===== config.mk =====
export PLATFORM = asap7
export DESIGN_NAME = dspl_scan_mux
export DESIGN_NICKNAME = d
export VERILOG_FILES = /design/src/rtl/dspl_scan_mux.sv
export SDC_FILE = /design/constraint.sdc
export NUM_CORES = 1
export LEC_CHECK = 0
export ABC_AREA = 0
export BUFFER_PORTS_ARGS = -buffer_cell BUFx2_ASAP7_75t_R
export CAP_MARGIN = 20
export CORE_MARGIN = 1
export CORE_UTILIZATION = 45
export CORNER = WC
export CTS_CLUSTER_DIAMETER = 15
export DETAILED_ROUTE_END_ITERATION = 8
export GPL_TIMING_DRIVEN = 1
export PLACE_DENSITY_LB_ADDON = 0.3
export SLEW_MARGIN = 5
export SYNTH_ARGS = -nofsm -noshare
export SYNTH_HDL_FRONTEND = slang
export SYNTH_SLANG_ARGS = --single-unit

===== constraint.sdc =====
# times in ps, capacitances in fF
create_clock -name clk -period 490 [get_ports clk]
set_clock_uncertainty 15 [all_clocks]
set_input_delay 49 -clock clk [delete_from_list [all_inputs] [get_ports clk]]
set_output_delay 49 -clock clk [all_outputs]
set_load 3 [all_outputs]

===== src/rtl/dspl_scan_mux.sv =====
// Time-multiplexed common-anode 7-segment driver: one digit per scan slot,
// with hex decode, decimal point, per-digit enable, blink and PWM brightness.
module dspl_scan_mux #(
    parameter int  N_DIGITS  = 8,
    parameter int  SCAN_DIV  = 100000,
    parameter int  BLINK_DIV = 25000000,
    localparam int IDX_W     = (N_DIGITS > 1) ? $clog2(N_DIGITS) : 1
) (
    input  logic                  clk,
    input  logic                  rst,
    input  logic [6*N_DIGITS-1:0] digits,
    input  logic [N_DIGITS-1:0]   blink_mask,
    input  logic [3:0]            bright,
    output logic [N_DIGITS-1:0]   an,
    output logic [7:0]            dec_ddp,
    output logic [IDX_W-1:0]      scan_idx
);

    localparam int SLOT_W  = $clog2(SCAN_DIV);
    localparam int BLINK_W = $clog2(BLINK_DIV);

    localparam logic [SLOT_W-1:0]  SLOT_LAST  = SLOT_W'(SCAN_DIV - 1);
    localparam logic [BLINK_W-1:0] BLINK_LAST = BLINK_W'(BLINK_DIV - 1);
    localparam logic [IDX_W-1:0]   IDX_LAST   = IDX_W'(N_DIGITS - 1);

    logic [SLOT_W-1:0]   slot_cnt_q,  slot_cnt_d;
    logic [BLINK_W-1:0]  blink_cnt_q, blink_cnt_d;
    logic                blink_phase_q, blink_phase_d;
    logic [3:0]          pwm_cnt_q,   pwm_cnt_d;
    logic [IDX_W-1:0]    scan_idx_q,  scan_idx_d;
    logic [5:0]          snap_q,      snap_d;
    logic [N_DIGITS-1:0] an_q,        an_d;
    logic [7:0]          dec_q,       dec_d;

    logic                slot_wrap;
    logic                blink_wrap;
    logic                lit;
    logic [5:0]          digit_fields [N_DIGITS];

    function automatic logic [6:0] seg7(input logic [3:0] v);
        logic [6:0] s;
        s = 7'h7F;
        case (v)
            4'h0: s = 7'b0000001;
            4'h1: s = 7'b1001111;
            4'h2: s = 7'b0010010;
            4'h3: s = 7'b0000110;
            4'h4: s = 7'b1001100;
            4'h5: s = 7'b0100100;
            4'h6: s = 7'b0100000;
            4'h7: s = 7'b0001111;
            4'h8: s = 7'b0000000;
            4'h9: s = 7'b0000100;
            4'hA: s = 7'b0001000;
            4'hB: s = 7'b1100000;
            4'hC: s = 7'b0110001;
            4'hD: s = 7'b1000010;
            4'hE: s = 7'b0110000;
            4'hF: s = 7'b0111000;
            default: s = 7'h7F;
        endcase
        return s;
    endfunction

    always_comb begin
        for (int i = 0; i < N_DIGITS; i++) begin
            digit_fields[i] = digits[6*i +: 6];
        end
    end

    // The snapshot is taken only at the slot wrap, so mid-slot input changes never reach the pins.
    always_comb begin
        slot_wrap   = (slot_cnt_q == SLOT_LAST);
        slot_cnt_d  = slot_wrap ? '0 : slot_cnt_q + 1'b1;
        scan_idx_d  = scan_idx_q;
        snap_d      = snap_q;
        if (slot_wrap) begin
            scan_idx_d = (scan_idx_q == IDX_LAST) ? '0 : scan_idx_q + 1'b1;
            snap_d     = digit_fields[scan_idx_d];
        end

        blink_wrap    = (blink_cnt_q == BLINK_LAST);
        blink_cnt_d   = blink_wrap ? '0 : blink_cnt_q + 1'b1;
        blink_phase_d = blink_phase_q ^ blink_wrap;
        pwm_cnt_d     = pwm_cnt_q + 4'd1;

        lit   = snap_q[5] && !(blink_phase_q && blink_mask[scan_idx_q]) && (pwm_cnt_q <= bright);
        an_d  = '1;
        dec_d = 8'hFF;
        if (lit) begin
            an_d  = ~(N_DIGITS'(1) << scan_idx_q);
            dec_d = {seg7(snap_q[4:1]), ~snap_q[0]};
        end
    end

    // Outputs are registered so the pins change one clock after the state that drives them.
    always_ff @(posedge clk or negedge rst) begin
        if (!rst) begin
            slot_cnt_q    <= '0;
            blink_cnt_q   <= '0;
            blink_phase_q <= 1'b0;
            pwm_cnt_q     <= 4'd0;
            scan_idx_q    <= '0;
            snap_q        <= 6'd0;
            an_q          <= '1;
            dec_q         <= 8'hFF;
        end else begin
            slot_cnt_q    <= slot_cnt_d;
            blink_cnt_q   <= blink_cnt_d;
            blink_phase_q <= blink_phase_d;
            pwm_cnt_q     <= pwm_cnt_d;
            scan_idx_q    <= scan_idx_d;
            snap_q        <= snap_d;
            an_q          <= an_d;
            dec_q         <= dec_d;
        end
    end

    assign an       = an_q;
    assign dec_ddp  = dec_q;
    assign scan_idx = scan_idx_q;

endmodule


**Word level (Yosys, flattened, before mapping)**

Memories as Yosys holds them, arrays and structs flattened.
Index checks and enable logic that the tools add are counted.

- Reductions and logical operators: 4
- $add $sub $neg: 4
- Shifts and indexed selects: 1
- Mux-type cells: 10
- Equal/unequal tests: 3
- Bitwise gates (word level): 4
- Order comparisons: 3

Operators with widths:

| cell | number |
|---|---|
| $add 25x1->25 const B | 1 |
| $eq 25x25->1 const B | 1 |
| $mux 25 | 1 |
| $bmux 6 s3 | 1 |
| $add 17x1->17 const B | 1 |
| $eq 17x17->1 const B | 1 |
| $mux 17 | 1 |
| $mux 8 | 2 |
| $mux 6 | 2 |
| $not 8->8 | 1 |
| $shl 1x3->8 const A | 1 |
| $add 4x1->4 const B | 1 |
| $ge 4x4->1 const B | 1 |
| $le 4x4->1 | 1 |
| $lt 3x4->1 const B | 1 |
| $not 3->4 | 1 |
| $add 3x1->3 const B | 1 |
| $bmux 1 s3 | 1 |
| $eq 3x3->1 const B | 1 |
| $logic_and 1x1->1 | 3 |
| $mux 3 | 1 |
| $logic_not 1->1 | 1 |
| $mux 1 | 1 |
| $not 1->1 | 1 |
| $xor 1x1->1 | 1 |

- Logic and storage cells: 38
- Output and inout bits: 19
- ROM bits: 112
- Bits in registers: 72
- Memories: 1
- Input bits: 62

Memory list:

| name | words | width | rd ports | clocked after Yosys merged registers in | wr ports | line | RTL |
|---|---|---|---|---|---|---|---|
| (name not given) | 16 | 7 | 1 | 0 | 0 | 43 | `case (v)` |

**Depth between registers and ports, before layout**

- Word-level depth: 7
- Gate-level depth with buffers: 7
- Mapped depth without buffers: 5

**Worst setup path after synthesis**

Ideal clock, no wire load.

- Kind: reg2reg
- Start: reg blink_cnt_q[0]
- End: reg blink_cnt_q[16]
- Stages on the path, launching flop included: 8
- Setup time: 10.9 ps
- Clock period less this slack: 553.2 ps
- Path slack: -63.2 ps
- Data arrival time: 527.2 ps
- Cell sequence: DFFASRHQNx1 > OR5x1 > BUFx3 > OR4x1 > OR4x1 > OR5x1 > OA211x2 > BUFx3

- Word-level cells in the longest chain between the ends: 2

RTL lines:

| element | line | RTL |
|---|---|---|
| start: declaration | 27 | `logic [BLINK_W-1:0] blink_cnt_q, blink_cnt_d;` |
| start signal: assignment | 109 | `blink_cnt_q <= blink_cnt_d;` |
| $add 25x1->25 / $eq 25x25->1 (equally long branches) | 83, 82 |  |
| $mux 25 * | 83 | `blink_cnt_d = blink_wrap ? '0 : blink_cnt_q + 1'b1;` |
| named net blink_cnt_d[16] | 27 |  |

Mark *: on every way through the listed nets, which the timed path passes. The rest lies on a longest branch.
A chain may end at the register's enable or synchronous reset.

**Worst setup path after layout**

- Start: reg blink_cnt_q[4]
- End: reg blink_cnt_q[20]

Same word-level chain as after synthesis.

==> out/results.ini <==
[status]
run_status=finished, final reports clean

[cts]
clk_pin_slew_ps=39
cts_tree=done
clk-insertion-delay-late_ps=92
clock_sinks=72
h-tree-depth=3
clockBufferDepth=2
clockRootBuffer=BUFx4
numCtsBuffers=9

[logic_synthesis]
synth_seq_cells=72
yosysSeqAreaShare=0.463
synth.area.top_cells=DFFASRHQNx1 (46%), NAND2x1 (7.0%), OR3x1 (5.6%)
post-synth-top-area-cell=DFFASRHQNx1
async_reset_ff_frac=1.00
syn_area_um2=58.9
synth_top_area_frac=0.463
syn_inst=416
synth_cell_type_count=27
netlist_top_cells_count=DFFASRHQNx1 (72), INVx1 (59), NAND2x1 (47)
syn-mean-instance-area_um2=0.142
ys.flop_type=DFFASRHQNx1
ys_warn_count=1
synth.most_common_cell=DFFASRHQNx1

[power_and_ir_drop]
p_per_area_mw_per_mm2=2680
vdd_drop_max_uv=1120
leakage_uw=0.831

[run]
drv_cap=0

[detailed_routing]
vias=4234
dr.pass1.iters=4
drt_iter0_markers=86
drc=0
avgRoutedWirePerCell_um=1.53
via_per_inst=6.15
wl_um=1050
ant_nets=0

[worst_setup_path]
worst_setup_path_end_kind=flip-flop
max_stage_delay_ps=98
cp_slowest_cell=DFFASRHQNx1
crit_buf_inv=1
cp-startpoint=blink_cnt_q[4]
crit_family=simple AND/OR/NAND/NOR gates
worstPathRequired_ps=538
critical_path_class=reg -> reg
r2r-start=blink_cnt_q[4]
crit_path_start_kind=flip-flop
worst_ep_arrival_time_ps=529
path_cells=OR5x1 > OR4x1 > BUFx3 > OR3x1 > XOR2x2 > AND2x2
critPathMaxFanout=8

[grt]
grt_pass1_wl_um=1780
grt_max_degree=50
grt_pass1_vias=4075
overflow=0
track_usage=0.0750

[sta]
min_period_over_period=0.981
max-slew-margin-rel=0.455
fmax_mhz=2080
worst_slew_pin_slew_ps=174
fin_hold_ws_ps=12.8
finalMaxSlewViolations=0
period_minus_slack_ps=481
rsz0062_at_grt=yes
hold_viol_final=0
finalSetupViolations=0

[final_layout]
antennaDiodeCount=0
post-route-util=0.572
nets=661
drive_gt1_frac=0.399
fin_cells=688
syn_to_final_growth_pct=25.6

[floorplan]
die-area_um2=181
die_h_um=13.4
die_w_um=13.4
fp-row-count=42
coreArea_um2=129
ioPinCount=81
start_util=0.456

[placed_design]
routabilityCongestion=0.552
dp_cells=662
place_hpwl_um=822
port_buffers=80

[hold_path]
hp-class=in -> async

## repair_timing
item,CTS,global route
pin swaps,1,1
resized for setup,1,0
setup buffers,1,6
endpoints found under the setup margin,3,7
hold buffers,3,0
hold endpoints to repair,22,0
cloned,0,0
## per-stage QoR
| step | area (µm²) | total power (µW) | TNS, ps | worst slack (ps) |
|---|---|---|---|---|
| 3_5_place_dp | 71.3 | 109 | -0.469 | -0.469 |
| 6_report | 74.0 | 198 | 0 | 9.40 |
| 2_1_floorplan | 62.0 | 98.8 | -176 | -46.6 |
| 5_1_grt | 74.0 | 206 | -4.23 | -4.23 |
| 3_3_place_gp | 71.3 | 109 | 0 | 6.21 |
| 4_1_cts | 73.5 | 199 | 0 | 0.964 |
## tightest hold or removal path: stages
cell    delay, ps
BUFx2          19
BUFx2          24
BUFx3          26
BUFx6f         52
## path summary, 6_finish.rpt
path                                    to  slack, ps  cells past startpoint
setup / recovery           blink_cnt_q[20]          9                      6
hold / removal              slot_cnt_q[11]         13                      4
setup reg to reg           blink_cnt_q[20]          9                      6
hold reg to reg            blink_cnt_q[17]         74                      1
max in group asynchronous       dec_ddp[6]        327                      4
min in group clk                 snap_q[0]         46                      6
## layout by cell type (no fill, tap or decap), drive strengths merged, types with 2 or more instances in the layout
cell type and count:
OR4 15, OR2 12, AO221 2, AOI21 2
XOR2 19, OR3 38, INV 64, AO21 10
OA211 28, AND2 20, XNOR2 8, DFFASRHQN 72
OR5 11, BUF 134, OAI21 10, NAND2 47
AND3 13, TIEHI 72, AO32 2, MAJ 3
OA21 10, NOR2 6, AO22 2
## where the power goes
part | total (µW) | switching [µW] | internal [µW]
clock | 91.5 | 52.6 | 38.9
combinational | 19.4 | 9.80 | 8.97
sequential | 87.5 | 0 | 87.4
## kinds of logic (layout without fill, tap and decap cells)
logic type	after synthesis	count (layout)	share of synthesized area
buffers and inverters	82	199	0.0728
AO/OA/AOI/OAI	67	67	0.129
adder cells (fa/ha/maj)	3	3	0.00668
XOR/XNOR	27	27	0.0735
AND/OR/NAND/NOR	164	164	0.254
flip-flops	72	72	0.463
other	1	72	0.000743
## final cells by class
type / instances / area [µm²]
clock inverters: 6 / 0.816
repair buffers: 124 / 9.27
multi-input cells: 261 / 27.3
well taps: 84 / 2.45
fillers: 682 / 55.2
flip-flops and latches: 72 / 27.3
tie cells: 72 / 3.15
inverters: 59 / 2.58
clock buffers: 10 / 1.12
## flip-flops by register name, summed over array words and instances, names as in the netlist
name           cells
an                 8
blink_cnt_q       25
blink_phase_q      1
dec_ddp            8
pwm_cnt_q          4
scan_idx           3
slot_cnt_q        17
snap_q             6
## routing by layer
| metal | track usage | wire length [µm] |
|---|---|---|
| M6 | 0 | 0 |
| M5 | 0.0223 | 28 |
| M2 | 0.165 | 399 |
| M4 | 0.0424 | 135 |
| M7 | 0 | 0 |
| M3 | 0.141 | 489 |
Power figures use the tool's default switching activity.
